## config.mk

```make
export PLATFORM = ihp-sg13g2
export DESIGN_NAME = display_sched
export DESIGN_NICKNAME = d
export VERILOG_FILES = /design/src/rtl/display_sched_pkg.sv /design/src/rtl/display_sched_dwell_timer.sv /design/src/rtl/display_sched.sv
export SDC_FILE = /design/constraint.sdc
export NUM_CORES = 1
export LEC_CHECK = 0
export BUFFER_PORTS_ARGS = -buffer_cell sg13g2_buf_2
export CAP_MARGIN = 40
export CORE_MARGIN = 20
export CORE_UTILIZATION = 55
export DETAILED_ROUTE_END_ITERATION = 10
export HOLD_SLACK_MARGIN = 0.03
export PLACE_DENSITY = 0.78
export SLEW_MARGIN = 20
export SYNTH_ARGS = -nofsm -noshare
export SYNTH_HDL_FRONTEND = slang
export SYNTH_SLANG_ARGS = --single-unit
```

## constraint.sdc

```tcl
create_clock -name clk -period 2 [get_ports clk]
set_input_delay 0.6 -clock clk [delete_from_list [all_inputs] [get_ports clk]]
set_output_delay 0.6 -clock clk [all_outputs]
set_load 0.02 [all_outputs]
```

## src/rtl/display_sched_pkg.sv

```systemverilog
// ---------------------------------------------------------------------------
// disp_sched_pkg
//
// Shared definitions for the two-page display scheduler (display_sched) and
// its dwell/gap counter (dwell_timer).
//
//   DATA_W  : width of a word accepted from the producer (64)
//   DISP_W  : width of one displayed page, i.e. half a word (32)
//   CNT_W   : width of the dwell/gap counter (32)
//   state_e : scheduler states; GAP_HI / GAP_LO exist only when the
//             optional blank-gap feature is built (macro DISP_SCHED_GAP_EN)
//
// Helper functions upper_half / lower_half split a word into its two pages.
// ---------------------------------------------------------------------------
package disp_sched_pkg;

    localparam int DATA_W = 64;
    localparam int DISP_W = 32;
    localparam int CNT_W  = 32;

    typedef enum logic [2:0] {
        ST_IDLE    = 3'd0,
        ST_SHOW_HI = 3'd1,
        ST_SHOW_LO = 3'd2
`ifdef DISP_SCHED_GAP_EN
        ,
        ST_GAP_HI  = 3'd3,
        ST_GAP_LO  = 3'd4
`endif
    } state_e;

    function automatic logic [DISP_W-1:0] upper_half(input logic [DATA_W-1:0] w);
        return w[DATA_W-1:DISP_W];
    endfunction

    function automatic logic [DISP_W-1:0] lower_half(input logic [DATA_W-1:0] w);
        return w[DISP_W-1:0];
    endfunction

endpackage

```

## src/rtl/display_sched_dwell_timer.sv

```systemverilog
// ---------------------------------------------------------------------------
// dwell_timer
//
// Free-running page counter for display_sched. Counts 0 .. limit-1 while
// enabled and wraps to 0 on the terminal count; a load forces it back to 0
// and has priority over counting.
//
// Ports
//   clk      in   clock
//   rstn     in   asynchronous active-low reset (counter -> 0)
//   load     in   synchronous restart at 0 (priority over enable)
//   enable   in   advance the count this cycle; low freezes the count
//   limit    in   CNT_W  number of cycles in the current period (>= 1)
//   terminal out  count currently equals limit-1
// ---------------------------------------------------------------------------
module dwell_timer
    import disp_sched_pkg::*;
(
    input  logic             clk,
    input  logic             rstn,
    input  logic             load,
    input  logic             enable,
    input  logic [CNT_W-1:0] limit,
    output logic             terminal
);

    logic [CNT_W-1:0] cnt_q;
    logic [CNT_W-1:0] cnt_d;

    // terminal is a pure function of the count so the owner can decide,
    // together with its own freeze condition, whether to act on it.
    assign terminal = (cnt_q == (limit - CNT_W'(1)));

    always_comb begin
        cnt_d = cnt_q;
        if (load) begin
            cnt_d = '0;
        end else if (enable) begin
            cnt_d = terminal ? '0 : cnt_q + CNT_W'(1);
        end
    end

    always_ff @(posedge clk or negedge rstn) begin
        if (!rstn) begin
            cnt_q <= '0;
        end else begin
            cnt_q <= cnt_d;
        end
    end

endmodule

```

## src/rtl/display_sched.sv

```systemverilog
// ---------------------------------------------------------------------------
// display_sched
//
// Shows 64-bit words on a 32-bit (8-digit) display as two pages: the upper
// half for DWELL_CYCLES cycles, then the lower half for DWELL_CYCLES cycles,
// alternating forever. A one-entry pending buffer lets the producer queue
// the next word; it replaces the current word at the end of the lower page.
//
// Optional feature (macro DISP_SCHED_GAP_EN): after each page the display
// is blanked (disp_en = 0) for GAP_CYCLES cycles before the next page.
//
// Parameters
//   CLK_FREQUENCY  clock rate in Hz
//   DWELL_CYCLES   cycles each page is shown (2 .. 2^32-1)
//   GAP_CYCLES     blank cycles between pages (1 .. 2^32-1, gap build only)
//
// Ports
//   clk        in   clock
//   rstn       in   asynchronous active-low reset
//   in_valid   in   producer offers in_data
//   in_ready   out  a word can be accepted this cycle
//   in_data    in   64  word to display
//   hold       in   freeze counter and state (transfers still allowed)
//   clear      in   synchronous abort to IDLE, drops the pending word
//   disp_data  out  32  page driven to the display
//   disp_en    out  display enable
//   page       out  0 = upper half shown, 1 = lower half shown
//   busy       out  scheduler is not IDLE
// ---------------------------------------------------------------------------
module display_sched
    import disp_sched_pkg::*;
#(
    parameter int unsigned CLK_FREQUENCY = 100_000_000,
    parameter int unsigned DWELL_CYCLES  = CLK_FREQUENCY,
    parameter int unsigned GAP_CYCLES    = CLK_FREQUENCY / 10
) (
    input  logic              clk,
    input  logic              rstn,
    input  logic              in_valid,
    output logic              in_ready,
    input  logic [DATA_W-1:0] in_data,
    input  logic              hold,
    input  logic              clear,
    output logic [DISP_W-1:0] disp_data,
    output logic              disp_en,
    output logic              page,
    output logic              busy
);

    // Reject illegal parameterisations at elaboration time.
    if (CLK_FREQUENCY == 0) begin : g_bad_clk
        $error("display_sched: CLK_FREQUENCY must be non-zero");
    end
    if (DWELL_CYCLES < 2) begin : g_bad_dwell
        $error("display_sched: DWELL_CYCLES must be at least 2");
    end
    if (GAP_CYCLES < 1) begin : g_bad_gap
        $error("display_sched: GAP_CYCLES must be at least 1");
    end

    // The word swap (pending -> current, or bypass of a fresh word) happens
    // at the end of the last state of a full HI/LO round.
`ifdef DISP_SCHED_GAP_EN
    localparam state_e RELOAD_ST = ST_GAP_LO;
`else
    localparam state_e RELOAD_ST = ST_SHOW_LO;
`endif

    state_e            state_q;
    state_e            state_d;
    logic [DATA_W-1:0] current_q;
    logic [DATA_W-1:0] current_d;
    logic [DATA_W-1:0] pend_q;
    logic [DATA_W-1:0] pend_d;
    logic              pend_full_q;
    logic              pend_full_d;
    logic              ready_q;

    logic              xfer;
    logic              timer_load;
    logic              terminal;
    logic              adv;
    logic              reload;
    logic [CNT_W-1:0]  limit;

    // ready_q keeps in_ready low during reset and for the first edge after
    // release, so the producer never sees a ready before the block runs.
    always_ff @(posedge clk or negedge rstn) begin
        if (!rstn) begin
            ready_q <= 1'b0;
        end else begin
            ready_q <= 1'b1;
        end
    end

    assign in_ready = ready_q && !pend_full_q && !clear;
    assign xfer     = in_valid && in_ready;

    // -----------------------------------------------------------------------
    // Page counter
    // -----------------------------------------------------------------------
`ifdef DISP_SCHED_GAP_EN
    assign limit = ((state_q == ST_GAP_HI) || (state_q == ST_GAP_LO))
                 ? CNT_W'(GAP_CYCLES) : CNT_W'(DWELL_CYCLES);
`else
    assign limit = CNT_W'(DWELL_CYCLES);
`endif

    // Holding the counter at 0 in IDLE means every page starts at count 0.
    assign timer_load = clear || (state_q == ST_IDLE);

    dwell_timer u_timer (
        .clk      (clk),
        .rstn     (rstn),
        .load     (timer_load),
        .enable   (!hold),
        .limit    (limit),
        .terminal (terminal)
    );

    // adv marks the single cycle in which a page (or gap) ends; it is the
    // only event that moves the FSM out of a display state.
    assign adv    = terminal && !hold && (state_q != ST_IDLE);
    assign reload = adv && (state_q == RELOAD_ST);

    // -----------------------------------------------------------------------
    // FSM: state register
    // -----------------------------------------------------------------------
    always_ff @(posedge clk or negedge rstn) begin
        if (!rstn) begin
            state_q <= ST_IDLE;
        end else begin
            state_q <= state_d;
        end
    end

    // -----------------------------------------------------------------------
    // FSM: next-state logic
    // -----------------------------------------------------------------------
    always_comb begin
        state_d = state_q;
        if (clear) begin
            state_d = ST_IDLE;
        end else begin
            case (state_q)
                ST_IDLE: begin
                    if (xfer) begin
                        state_d = ST_SHOW_HI;
                    end
                end
`ifdef DISP_SCHED_GAP_EN
                ST_SHOW_HI: if (adv) state_d = ST_GAP_HI;
                ST_GAP_HI:  if (adv) state_d = ST_SHOW_LO;
                ST_SHOW_LO: if (adv) state_d = ST_GAP_LO;
                ST_GAP_LO:  if (adv) state_d = ST_SHOW_HI;
`else
                ST_SHOW_HI: if (adv) state_d = ST_SHOW_LO;
                ST_SHOW_LO: if (adv) state_d = ST_SHOW_HI;
`endif
                default:    state_d = ST_IDLE;
            endcase
        end
    end

    // -----------------------------------------------------------------------
    // FSM: outputs
    // -----------------------------------------------------------------------
    // Gap states keep the page data and page flag of the page just shown and
    // only drop the enable, so the display blanks without the data flickering.
    always_comb begin
        disp_data = '0;
        disp_en   = 1'b0;
        page      = 1'b0;
        case (state_q)
            ST_SHOW_HI: begin
                disp_data = upper_half(current_q);
                disp_en   = 1'b1;
            end
            ST_SHOW_LO: begin
                disp_data = lower_half(current_q);
                disp_en   = 1'b1;
                page      = 1'b1;
            end
`ifdef DISP_SCHED_GAP_EN
            ST_GAP_HI: begin
                disp_data = upper_half(current_q);
            end
            ST_GAP_LO: begin
                disp_data = lower_half(current_q);
                page      = 1'b1;
            end
`endif
            default: begin
                disp_data = '0;
            end
        endcase
    end

    assign busy = (state_q != ST_IDLE);

    // -----------------------------------------------------------------------
    // Word storage: current word plus one-entry pending buffer
    // -----------------------------------------------------------------------
    always_comb begin
        current_d   = current_q;
        pend_d      = pend_q;
        pend_full_d = pend_full_q;
        if (clear) begin
            pend_full_d = 1'b0;
        end else if (state_q == ST_IDLE) begin
            // Nothing is on display, so a new word goes straight to current.
            if (xfer) begin
                current_d = in_data;
            end
        end else if (reload) begin
            // A transfer cannot coincide with a full buffer (in_ready is low),
            // so the bypass branch only ever sees an empty buffer.
            if (pend_full_q) begin
                current_d   = pend_q;
                pend_full_d = 1'b0;
            end else if (xfer) begin
                current_d = in_data;
            end
        end else if (xfer) begin
            pend_d      = in_data;
            pend_full_d = 1'b1;
        end
    end

    always_ff @(posedge clk or negedge rstn) begin
        if (!rstn) begin
            current_q   <= '0;
            pend_q      <= '0;
            pend_full_q <= 1'b0;
        end else begin
            current_q   <= current_d;
            pend_q      <= pend_d;
            pend_full_q <= pend_full_d;
        end
    end

endmodule

```

* After elaboration in Yosys (flattened, before gate mapping) *
Index checks and enable logic that the tools add are counted.

storage, ports and cells
  register bits after elaboration = 165
  input bits = 69
  output and inout port bits = 36

operators by class
  $add $sub $neg = 1
  equal/unequal tests = 8
  multiplexer cells = 19
  bitwise logic cells = 3
  reductions and logical operators = 19

operator list
  kind                     count
  $mux W64                 4
  $mux W32                 3
  $pmux W32 S2             1
  $add A32 B1 Y32 const B  1
  $eq A32 B27 Y1 const B   1
  $mux W3                  4
  $ne A3 B3 Y1 const B     3
  $pmux W3 S3              1
  $logic_and A1 B1 Y1      6
  $mux W1                  6
  $reduce_bool A3 Y1       2
  $reduce_and A2 Y1        2
  $reduce_and A4 Y1        1
  $eq A3 B1 Y1 const B     1
  $eq A3 B2 Y1 const B     1
  $logic_not A1 Y1         3
  $logic_not A3 Y1         1
  $not A1 Y1               3
  $reduce_and A3 Y1        1
  $ne A2 B1 Y1 const B     1
  $ne A2 B2 Y1 const B     1
  $reduce_bool A2 Y1       1
  $reduce_or A2 Y1         1
  $logic_or A1 B1 Y1       1

* Depth between registers and ports, before layout *
Gate-level depths: netlist of run 1.

  word-level depth = 8
  mapped depth = 10
  mapped depth without buffers = 6

* Cells and area by module *
A second synthesis of run 1 with hierarchy kept.

second synthesis, totals
  cell total of the unflattened synthesis = 1,023
  area total of the unflattened synthesis = 17,102.8 um2

modules (own cells, without submodules)
  module         times used  cells each  area an instance (um2)  sequential area each (um2)
  display_sched  1           607         11,574.7                6,466.5
  dwell_timer    1           416         5,528.2                 1,567.6

* Worst setup path before layout of run 1 *
OpenSTA, ideal clock, no wires.

  path type = input to register
  start point = input port hold
  end point = register pend_q[10]
  arrival time = 1.622 ns
  data required time = 1.883 ns
  slack = 0.261 ns
  stages on the path = 9
  cells stage by stage = buf_16 > nand3b_1 > nor3_2 > and3_1 > buf_8 > o21ai_1 > buf_8 > buf_16 > mux2_1

between the ends
  longest elaborated chain between the ends = 6

RTL lines
  element                            line                  source
  from (decl)                        display_sched.sv:42   input logic hold,
  $logic_not A1 Y1                   display_sched.sv:123  assign adv = terminal && !hold && (state_q != ST_IDLE);
  $logic_and A1 B1 Y1 (2 in series)  display_sched.sv:123
  $logic_and A1 B1 Y1                display_sched.sv:124  assign reload = adv && (state_q == RELOAD_ST);
  $not A1 Y1 (no line)               -
  $reduce_and A4 Y1 (no line)        -
  to (signal assigned)               display_sched.sv:237  pend_q <= pend_d;
  to (decl)                          display_sched.sv:73   logic [DATA_W-1:0] pend_q;

Every way passes these cells.
A chain may end at the register's enable or synchronous reset.

* Worst setup path after layout of run 1 *
  start point = register state_q[0]
  end point = output port disp_data[21]

between the ends
  longest elaborated chain between the ends = 2

RTL lines
  element                                              line                  source
  from (decl)                                          display_sched.sv:69   state_e state_q;
  from (signal assigned)                               display_sched.sv:133  state_q <= state_d;
  $eq A3 B2 Y1 / $eq A3 B1 Y1 (equally long branches)  display_sched.sv:174  case (state_q)
  $pmux W32 S2 *                                       display_sched.sv:174
  to (decl)                                            display_sched.sv:44   output logic [DISP_W-1:0] disp_data,

Mark *: on every way between the ends. The rest lies on a longest branch, timed or not.

==> results of run 1 <==
[synthesized netlist by cell type, drive strengths merged]
cell	n	area (sq um)
dfrbpq	164	8030
mux2	130	2360
inv	106	577
a22oi	98	1060
buf	57	951
nor2	34	247
nand2	25	181
nand3	14	127
nand4	14	152
nor3	13	132
o21ai	13	118
and2	11	99.8
xor2	10	145
a21oi	8	72.6
and3	7	88.9
nor4	7	98.0
xnor2	7	102
and4	6	87.1
a21o	5	63.5
or4	4	58.1
a221oi	2	29.0
nand2b	2	18.1
nand3b	2	25.4
or3	2	25.4
nor2b	1	9.07
or2	1	9.07
tiehi	1	7.26
[cell type report]
class | count | area [sq um]
Clock buffer | 49 | 1500
Timing Repair Buffer | 201 | 1810
Fill cell | 1191 | 8780
Inverter | 106 | 579
Sequential cell | 164 | 8040
Multi-Input combinational cell | 416 | 5320
Clock inverter | 4 | 21.8
Tie cell | 1 | 7.26
[power by group through the flow]
stage,sequential (mW),clock (mW),combinational (mW)
after global routing,5.05,3.60,0.480
after floorplan,5.02,0,0.283
after detailed placement,5.06,0,0.440
after global placement,5.05,0,0.420
final,5.03,3.44,0.442
after CTS,5.03,3.47,0.443
[registers in the layout, indices dropped and copies added (netlist names)]
| name | cells |
|---|---|
| current_q | 64 |
| pend_q | 64 |
| u_timer.cnt_q | 32 |
| state_q | 2 |
| pend_full_q | 1 |
| ready_q | 1 |
[per-layer routing]
layer | track usage | part of all wire | up-vias
Metal1 | - | - | 3117
Metal2 | 0.222 | 0.53 | 2873
Metal3 | 0.138 | 0.44 | 153
Metal4 | 0.000739 | 0.026 | 0
Metal5 | 0 | 0 | -
[worst max-delay path, delay by kind of cell, from the launching register on]
family	cells	cell delay, ns
compound gates	1	0.10
buf+inv	5	0.50
simple gates	1	0.10
flops	1	0.22
[how the worst min path moves through the flow]
stage,from,endpoint,slack [ns]
floorplan,u_timer.cnt_q[14],u_timer.cnt_q[14],0.29
global placement,pend_q[12],pend_q[12],0.31
detailed placement,pend_q[19],pend_q[19],0.31
CTS,current_q[62],current_q[62],0.32
global route,current_q[18],current_q[18],0.32
finish,pend_q[36],pend_q[36],0.31
[what timing repair did]
action                                  CTS  global route
hold buffers                              0             0
endpoints found under the setup margin   20            21
setup buffers                             0             0
gates resized for setup                   6             8
pin swaps                                 0             0
[cell families (layout without fill, tap and decap cells)]
group / Yosys count / count (layout) / synth area share
AOI/OAI and AO/OA: 126 / 126 / 0.0905
muxes: 130 / 130 / 0.159
and+or+nand+nor: 143 / 143 / 0.0913
xor gates and xnor gates: 17 / 17 / 0.0166
DFF: 164 / 164 / 0.540
other: 1 / 1 / 0.000488
buffers and inverters: 163 / 360 / 0.103
[per-stage QoR]
step / power [mW] / hold WS, ns / worst slack (ns) / util / TNS [ns]
after floorplan: 5.30 / 0.290 / 0.261 / - / 0
after global placement: 5.47 / 0.308 / 0.121 / 0.603 / 0
after detailed placement: 5.50 / 0.311 / 0.0616 / 0.603 / 0
after CTS: 8.94 / 0.319 / 0.00275 / 0.662 / 0
after global routing: 9.14 / 0.324 / -0.00583 / 0.663 / -0.00967
final: 8.91 / 0.315 / 0.109 / 0.663 / 0
==> impl_results.html, run 1 <==
<table>
<tr><th>Metric</th><th>Value</th></tr>
<tr><th colspan="2">Outcome</th></tr>
<tr><td>Outcome</td><td>finished, violations left</td></tr>
<tr><td>Violated checks</td><td>fanout limit</td></tr>
<tr><th colspan="2">Floorplan</th></tr>
<tr><td>Floorplan die height</td><td>205 um</td></tr>
<tr><td>Boundary Pins</td><td>105</td></tr>
<tr><td>Number of well-tap cells placed</td><td>0</td></tr>
<tr><td>Starting utilization of the core area</td><td>0.571</td></tr>
<tr><td>Horizontal die dimension</td><td>205 um</td></tr>
<tr><td>Full die area</td><td>41800 sq um</td></tr>
<tr><td>Area of the placeable core</td><td>26100 sq um</td></tr>
<tr><td>Std cell rows</td><td>42</td></tr>
<tr><th colspan="2">Yosys</th></tr>
<tr><td>Number of unique standard cell types used by synthesis</td><td>33</td></tr>
<tr><td>Post-synthesis instance total</td><td>744</td></tr>
<tr><td>Synthesized area</td><td>14900 sq um</td></tr>
<tr><td>Yosys Warn Count</td><td>1</td></tr>
<tr><td>Average cell area after synthesis</td><td>20.0 sq um</td></tr>
<tr><td>Post-Synthesis Net Count</td><td>813</td></tr>
<tr><td>Part of the Yosys area used for sequential elements</td><td>0.540</td></tr>
<tr><td>Post-synthesis register bit count</td><td>164</td></tr>
<tr><th colspan="2">Critical path</th></tr>
<tr><td>Logic depth of the worst register-to-register path</td><td>9</td></tr>
<tr><td>Ordered list of cells on the worst path</td><td>inv_1 -&gt; nor2_1 -&gt; buf_4 -&gt; buf_2 -&gt; a22oi_1 -&gt; inv_1 -&gt; buf_2</td></tr>
<tr><td>Slowest CP cell</td><td>dfrbpq_2</td></tr>
<tr><td>Startpoint of the worst-slack reg-to-reg timing path</td><td>state_q[1]</td></tr>
<tr><td>Signal arrival time at the worst endpoint</td><td>1.29 ns</td></tr>
<tr><td>Worst-case register-to-register setup slack</td><td>0.31 ns</td></tr>
<tr><td>Worst Setup End Kind</td><td>primary output</td></tr>
<tr><td>Worst-path maximum fanout</td><td>8</td></tr>
<tr><td>Critical Path Sink</td><td>disp_data[21]</td></tr>
<tr><td>WS Path Type</td><td>reg2out</td></tr>
<tr><td>End of the worst register-to-register path</td><td>current_q[11]</td></tr>
<tr><td>Start point of the critical path</td><td>state_q[0]</td></tr>
<tr><td>Longest individual stage delay on the worst path</td><td>0.22 ns</td></tr>
<tr><td>Required arrival time at the worst endpoint</td><td>1.40 ns</td></tr>
<tr><td>Element type at the critical path start</td><td>flip-flop</td></tr>
<tr><th colspan="2">Pwr</th></tr>
<tr><td>Sw power</td><td>1.37 mW</td></tr>
<tr><td>Relative contribution of the clock network to total power</td><td>0.386</td></tr>
<tr><td>Static Leakage</td><td>676 nW</td></tr>
<tr><td>Relative contribution of sequential cells to total power</td><td>0.564</td></tr>
<tr><td>Power density of the placed cells</td><td>516 nW/um^2</td></tr>
<tr><td>Comb power frac</td><td>0.050</td></tr>
<tr><td>Net Sw Frac</td><td>0.154</td></tr>
<tr><td>Internal cell power</td><td>7.54 mW</td></tr>
<tr><td>Peak supply drop</td><td>3700 uV</td></tr>
<tr><th colspan="2">Cells and area</th></tr>
<tr><td>Commonest non-fill, non-tap cell in the layout</td><td>dfrbpq_1</td></tr>
<tr><td>Number of antenna cells inserted</td><td>0</td></tr>
<tr><td>Final cell count without fillers</td><td>941</td></tr>
<tr><td>Area of all placed cells without fillers</td><td>17300 sq um</td></tr>
<tr><td>Highest-count cells in the layout ignoring fill and taps</td><td>dfrbpq_1 (163), mux2_1 (130), buf_2 (126)</td></tr>
<tr><td>Ratio of cells with drive above 1 in the final layout</td><td>0.205</td></tr>
<tr><td>Number of nets in the layout</td><td>1008</td></tr>
<tr><td>Area Growth Syn to Fin</td><td>16.1%</td></tr>
<tr><th colspan="2">Place</th></tr>
<tr><td>Placement-stage cell area</td><td>15700 sq um</td></tr>
<tr><td>Global placer's final weighted congestion</td><td>0.530</td></tr>
<tr><td>Placed cell count</td><td>888</td></tr>
<tr><td>Final HPWL DP</td><td>20800 um</td></tr>
<tr><td># port buffers</td><td>104</td></tr>
<tr><th colspan="2">STA</th></tr>
<tr><td>Final-report max-slew violation count</td><td>0</td></tr>
<tr><td>Final period utilization</td><td>0.945</td></tr>
<tr><td>Number of max-fanout violations in the final report</td><td>1</td></tr>
<tr><td>Worst setup skew after layout</td><td>0.0124 ns</td></tr>
<tr><td>Max Clock Freq</td><td>529 MHz</td></tr>
<tr><td>Count of final setup violators</td><td>0</td></tr>
<tr><td>Time the worst path needs with I/O delays and setup</td><td>1.89 ns</td></tr>
<tr><td>Final-report hold violation count</td><td>0</td></tr>
<tr><td>RSZ-0062 raised after global routing</td><td>true</td></tr>
<tr><td>Slew @ Worst Pin</td><td>0.367 ns</td></tr>
<tr><td>Relative slew margins</td><td>0.854</td></tr>
<tr><th colspan="2">Detailed routing</th></tr>
<tr><td>Detail-routed net length per standard cell</td><td>28.9 um</td></tr>
<tr><td>Iteration-0 DRC count of the detailed router</td><td>285</td></tr>
<tr><td>Post-detailed-routing wire length</td><td>27200 um</td></tr>
<tr><td>First drt pass iteration count</td><td>4</td></tr>
<tr><td>Metal4 WL</td><td>702 um</td></tr>
<tr><td>Vias/cell</td><td>6.53</td></tr>
<tr><td>Number of nets still failing antenna checks after routing</td><td>0</td></tr>
<tr><td>Routed Metal2 length</td><td>14600 um</td></tr>
<tr><td>DR WL Metal3</td><td>12000 um</td></tr>
<tr><td>Via count</td><td>6143</td></tr>
<tr><td>DRC violations left</td><td>0</td></tr>
<tr><th colspan="2">GRT</th></tr>
<tr><td>Global route overflow</td><td>0</td></tr>
<tr><td>Number of antenna violations at the first check in global routing</td><td>0</td></tr>
<tr><td>Total routing resource utilization after global routing</td><td>0.0879</td></tr>
<tr><td>Global-route wire length before repair</td><td>43200 um</td></tr>
<tr><td>Largest net degree at the start of global routing</td><td>17</td></tr>
<tr><td>Vias in the first global route</td><td>6477</td></tr>
<tr><th colspan="2">Worst hold path</th></tr>
<tr><td>Instance count along the most critical hold path</td><td>1</td></tr>
<tr><td>Tightest Hold Check Type</td><td>reg2reg</td></tr>
<tr><th colspan="2">Clock tree</th></tr>
<tr><td>Total clock sinks</td><td>164</td></tr>
<tr><td>CTS tree</td><td>built</td></tr>
<tr><td>Total clock buffers created by CTS</td><td>49</td></tr>
<tr><td>Clock transition at the registers of the reported paths</td><td>0.03 ns</td></tr>
<tr><td>Clock latency reported for the late side of the worst-skew pair</td><td>0.38 ns</td></tr>
<tr><td>CTS H-Tree Depth</td><td>5</td></tr>
<tr><td>Clk root buf</td><td>buf_8</td></tr>
<tr><td>Maximum buffer depth of the clock tree</td><td>3</td></tr>
<tr><th colspan="2">Run</th></tr>
<tr><td>MaxCap Viol Count</td><td>0</td></tr>
</table>
Note: power is estimated with default switching activity, not from simulation.
==> inputs of run 2 (changes only) <==
- ABC_AREA: default -> 1
- CAP_MARGIN: 40 -> 20
- PLACE_DENSITY: 0.78 -> default
- PLACE_DENSITY_LB_ADDON: default -> 0.1
==> impl_results.html, run 2 <==
<table>
<tr><th>Metric</th><th>Value</th></tr>
<tr><th colspan="2">Detailed routing</th></tr>
<tr><td>DRC violations left</td><td>0 (unchanged)</td></tr>
<tr><td>Number of nets still failing antenna checks after routing</td><td>0 (unchanged)</td></tr>
<tr><td>Via count</td><td>6389 (+4.0%)</td></tr>
<tr><td>Detail-routed net length per standard cell</td><td>27.0 um (-6.5%)</td></tr>
<tr><td>First drt pass iteration count</td><td>4 (unchanged)</td></tr>
<tr><td>Iteration-0 DRC count of the detailed router</td><td>376 (+32%)</td></tr>
<tr><td>Post-detailed-routing wire length</td><td>27400 um (+0.53%)</td></tr>
<tr><td>Vias/cell</td><td>6.31 (-3.3%)</td></tr>
<tr><th colspan="2">Yosys</th></tr>
<tr><td>Post-synth top area share</td><td>0.583 (+0.0432)</td></tr>
<tr><td>Post-synthesis instance total</td><td>781 (+5.0%)</td></tr>
<tr><td>Ys flop type</td><td>dfrbpq_1</td></tr>
<tr><td>Yosys Warn Count</td><td>1 (unchanged)</td></tr>
<tr><td>Average cell area after synthesis</td><td>17.6 sq um (-12%)</td></tr>
<tr><td>Leading cell types by count after synthesis</td><td>dfrbpq_1 (164), nand2_1 (125), o21ai_1 (117)</td></tr>
<tr><td>Post-synthesis register bit count</td><td>164 (unchanged)</td></tr>
<tr><td>Post-Synthesis Net Count</td><td>850 (+4.6%)</td></tr>
<tr><td>Number of unique standard cell types used by synthesis</td><td>26 (-21%)</td></tr>
<tr><td>Dominant cell type by area after synthesis</td><td>dfrbpq_1</td></tr>
<tr><td>Most common cell in the synthesized netlist</td><td>dfrbpq_1</td></tr>
<tr><td>Synthesized area</td><td>13800 sq um (-7.4%)</td></tr>
<tr><td>Part of the Yosys area used for sequential elements</td><td>0.583 (+0.0432)</td></tr>
<tr><td>Leading cell types by total area after synthesis</td><td>dfrbpq_1 (58%), mux2_1 (8.4%), o21ai_1 (7.7%), nand2_1 (6.6%), a22oi_1 (5.1%)</td></tr>
<tr><th colspan="2">STA</th></tr>
<tr><td>Max Clock Freq</td><td>522 MHz (-1.4%)</td></tr>
<tr><td>Final-report max-slew violation count</td><td>0 (unchanged)</td></tr>
<tr><td>Worst hold margin</td><td>0.287 ns (-0.0274 ns)</td></tr>
<tr><td>Relative slew margins</td><td>0.905 (+0.0513)</td></tr>
<tr><td>Worst setup margin</td><td>0.0830 ns (-0.0261 ns)</td></tr>
<tr><td>Worst setup skew after layout</td><td>0.00932 ns (-0.00308 ns)</td></tr>
<tr><td>Count of final setup violators</td><td>0 (unchanged)</td></tr>
<tr><td>Final period utilization</td><td>0.958 (+0.0131)</td></tr>
<tr><td>Setup TNS after final layout</td><td>0 ns (unchanged)</td></tr>
<tr><td>Time the worst path needs with I/O delays and setup</td><td>1.92 ns (+0.0261 ns)</td></tr>
<tr><td>Slew @ Worst Pin</td><td>0.238 ns (-0.129 ns)</td></tr>
<tr><td>RSZ-0062 raised after global routing</td><td>true</td></tr>
<tr><td>Final-report hold violation count</td><td>0 (unchanged)</td></tr>
<tr><td>Number of max-fanout violations in the final report</td><td>1 (unchanged)</td></tr>
<tr><th colspan="2">Critical path</th></tr>
<tr><td>Worst-path maximum fanout</td><td>8 (unchanged)</td></tr>
<tr><td>Longest individual stage delay on the worst path</td><td>0.20 ns (-0.02 ns)</td></tr>
<tr><td>Required arrival time at the worst endpoint</td><td>1.40 ns (about the same)</td></tr>
<tr><td>Slowest CP cell</td><td>dfrbpq_1</td></tr>
<tr><td>Signal arrival time at the worst endpoint</td><td>1.32 ns (+0.03 ns)</td></tr>
<tr><td>Most used cell, CP</td><td>buf_2</td></tr>
<tr><td>Ordered list of cells on the worst path</td><td>inv_1 -&gt; nor2_1 -&gt; inv_2 -&gt; buf_4 -&gt; buf_2 -&gt; o21ai_1 -&gt; buf_2</td></tr>
<tr><td>Element type at the critical path start</td><td>flip-flop</td></tr>
<tr><td>Worst Setup End Kind</td><td>primary output</td></tr>
<tr><td>Logic depth of the worst register-to-register path</td><td>13 (+4)</td></tr>
<tr><td>Worst-case register-to-register setup slack</td><td>0.09 ns (-0.22 ns)</td></tr>
<tr><td>WS Path Type</td><td>reg2out</td></tr>
<tr><th colspan="2">Clock tree</th></tr>
<tr><td>CTS H-Tree Depth</td><td>5 (unchanged)</td></tr>
<tr><td>Clock latency reported for the late side of the worst-skew pair</td><td>0.37 ns (about the same)</td></tr>
<tr><td>Total clock sinks</td><td>164 (unchanged)</td></tr>
<tr><td>CTS tree</td><td>built</td></tr>
<tr><td>Total clock buffers created by CTS</td><td>49 (unchanged)</td></tr>
<tr><td>Maximum buffer depth of the clock tree</td><td>3 (unchanged)</td></tr>
<tr><td>Clock transition at the registers of the reported paths</td><td>0.03 ns (about the same)</td></tr>
<tr><td>Clk root buf</td><td>buf_8</td></tr>
<tr><th colspan="2">Cells and area</th></tr>
<tr><td>Number of antenna cells inserted</td><td>0 (unchanged)</td></tr>
<tr><td>Commonest non-fill, non-tap cell in the layout</td><td>dfrbpq_1</td></tr>
<tr><td>Highest-count cells in the layout ignoring fill and taps</td><td>dfrbpq_1 (164), buf_2 (126), nand2_1 (124)</td></tr>
<tr><td>Post-layout util</td><td>0.694 (+0.0310)</td></tr>
<tr><td>Fillcell total</td><td>1101 (-7.6%)</td></tr>
<tr><td>Area Growth Syn to Fin</td><td>23.3%</td></tr>
<tr><td>Biggest registers after layout</td><td>current_q (64), pend_q (64), u_timer.cnt_q (32)</td></tr>
<tr><td>Number of nets in the layout</td><td>1079 (+7.0%)</td></tr>
<tr><td>Area of all placed cells without fillers</td><td>17000 sq um (-1.7%)</td></tr>
<tr><td>Final cell count without fillers</td><td>1012 (+7.5%)</td></tr>
<tr><td>Total area of multi-input combinational cells</td><td>4940 sq um (-7.2%)</td></tr>
<tr><td>Area of all sequential standard cells</td><td>8030 sq um (about the same)</td></tr>
<tr><td>Ratio of cells with drive above 1 in the final layout</td><td>0.208 (+0.00241)</td></tr>
<tr><th colspan="2">Run</th></tr>
<tr><td>MaxCap Viol Count</td><td>0 (unchanged)</td></tr>
<tr><th colspan="2">Outcome</th></tr>
<tr><td>Outcome</td><td>finished, violations left</td></tr>
<tr><td>Violated checks</td><td>fanout limit</td></tr>
<tr><th colspan="2">Pwr</th></tr>
<tr><td>Power density of the placed cells</td><td>652 nW/um^2 (+27%)</td></tr>
<tr><td>Design Power</td><td>11.1 mW (+24%)</td></tr>
<tr><td>Peak supply drop</td><td>10300 uV (+180%)</td></tr>
<tr><td>Static Leakage</td><td>589 nW (-13%)</td></tr>
<tr><th colspan="2">GRT</th></tr>
<tr><td>Global-route wire length before repair</td><td>42800 um (-0.78%)</td></tr>
<tr><td>Metal4 Usage GRT</td><td>0.00331 (+0.00257)</td></tr>
<tr><td>Vias in the first global route</td><td>6745 (+4.1%)</td></tr>
<tr><td>Total routing resource utilization after global routing</td><td>0.0931 (+0.00517)</td></tr>
<tr><td>Number of antenna violations at the first check in global routing</td><td>0 (unchanged)</td></tr>
<tr><td>Largest net degree at the start of global routing</td><td>17 (unchanged)</td></tr>
<tr><td>Metal2 track demand over resource in global routing</td><td>0.226 (+0.00395)</td></tr>
<tr><td>Global routing Metal3 resource utilization</td><td>0.152 (+0.0134)</td></tr>
<tr><td>Global route overflow</td><td>0 (unchanged)</td></tr>
<tr><td>Most used routing layer</td><td>Metal2</td></tr>
<tr><th colspan="2">Floorplan</th></tr>
<tr><td>Starting utilization of the core area</td><td>0.563 (-0.00803)</td></tr>
<tr><td>Area of the placeable core</td><td>24500 sq um (-6.1%)</td></tr>
<tr><td>Horizontal die dimension</td><td>198 um (-3.0%)</td></tr>
<tr><td>Std cell rows</td><td>41 (-2.4%)</td></tr>
<tr><td>Number of well-tap cells placed</td><td>0 (unchanged)</td></tr>
<tr><td>Full die area</td><td>39300 sq um (-6.0%)</td></tr>
<tr><td>Floorplan die height</td><td>198 um (-3.0%)</td></tr>
<tr><td>Boundary Pins</td><td>105 (unchanged)</td></tr>
<tr><th colspan="2">Place</th></tr>
<tr><td>Dpl ws</td><td>0.102 ns (+0.0401 ns)</td></tr>
<tr><td>Global placer's final weighted congestion</td><td>0.555 (+4.8%)</td></tr>
<tr><td>Final HPWL DP</td><td>20600 um (-0.76%)</td></tr>
<tr><td>Placed cell count</td><td>947 (+6.6%)</td></tr>
<tr><td>Placement-stage cell area</td><td>15300 sq um (-2.3%)</td></tr>
<tr><td># port buffers</td><td>104 (unchanged)</td></tr>
<tr><th colspan="2">Worst hold path</th></tr>
<tr><td>Instance count along the most critical hold path</td><td>2 (+1)</td></tr>
<tr><td>Tightest Hold Check Type</td><td>reg2reg</td></tr>
</table>
==> run 2: cell types whose count changed after synthesis, moves of 9 or more <==
cell / change
xor2_1: -10
mux2_1: -66
and2_1: -9
a22oi_1: -33
nand3_1: +9
o21ai_1: +104
buf_1: +18
inv_1: -26
nand2_1: +100
buf_8: -11
==> run 2: area by class of cell <==
type,instances,area share
Sequential cell,164,0.473
Clock buffer,49,0.0886
Inverter,84,0.0276
Tie cell,1,0.000427
Clock inverter,4,0.00128
Multi-Input combinational cell,487,0.291
Timing Repair Buffer,223,0.119
==> run 2: repair_timing <==
item / in CTS / in global routing
pin swaps: 0 / 5
gates resized for setup: 4 / 5
hold buffers: 0 / 0
cloned: 0 / 0
endpoints found under the setup margin: 9 / 27
setup buffers: 0 / 12
==> run 2: cells by family after synthesis <==
family	share of synthesized area
and+or+nand+nor	0.133
AOI/OAI and AO/OA	0.141
DFF	0.583
buffers and inverters	0.0586
muxes	0.0843
other	0.000527
==> run 2: worst max-delay path: cells and delay by family (launching register included) <==
| family | cells | cell delay, ns |
|---|---|---|
| compound gates | 1 | 0.17 |
| simple gates | 1 | 0.11 |
| buf+inv | 5 | 0.48 |
| flops | 1 | 0.20 |
==> run 2: layer usage <==
metal / wire [um] / up-vias
Metal1: - / 3275
Metal2: 14100 / 2924
Metal3: 12200 / 188
Metal4: 1080 / 2
Metal5: 9 / -
==> run 2: path summary, 6_finish.rpt <==
kind,startpoint,end
max in group asynchronous,rstn,pend_q[49]
min reg2reg,current_q[61],current_q[61]
min in group asynchronous,rstn,pend_q[11]
max reg2reg,u_timer.cnt_q[9],u_timer.cnt_q[30]
max,state_q[0],disp_data[3]
min,current_q[61],current_q[61]
==> run 2: power breakdown <==
| part | internal [mW] | switching (mW) |
|---|---|---|
| Combinational | 0.726 | 0.807 |
| Sequential | 5.77 | 0.326 |
| Clock | 2.38 | 1.07 |
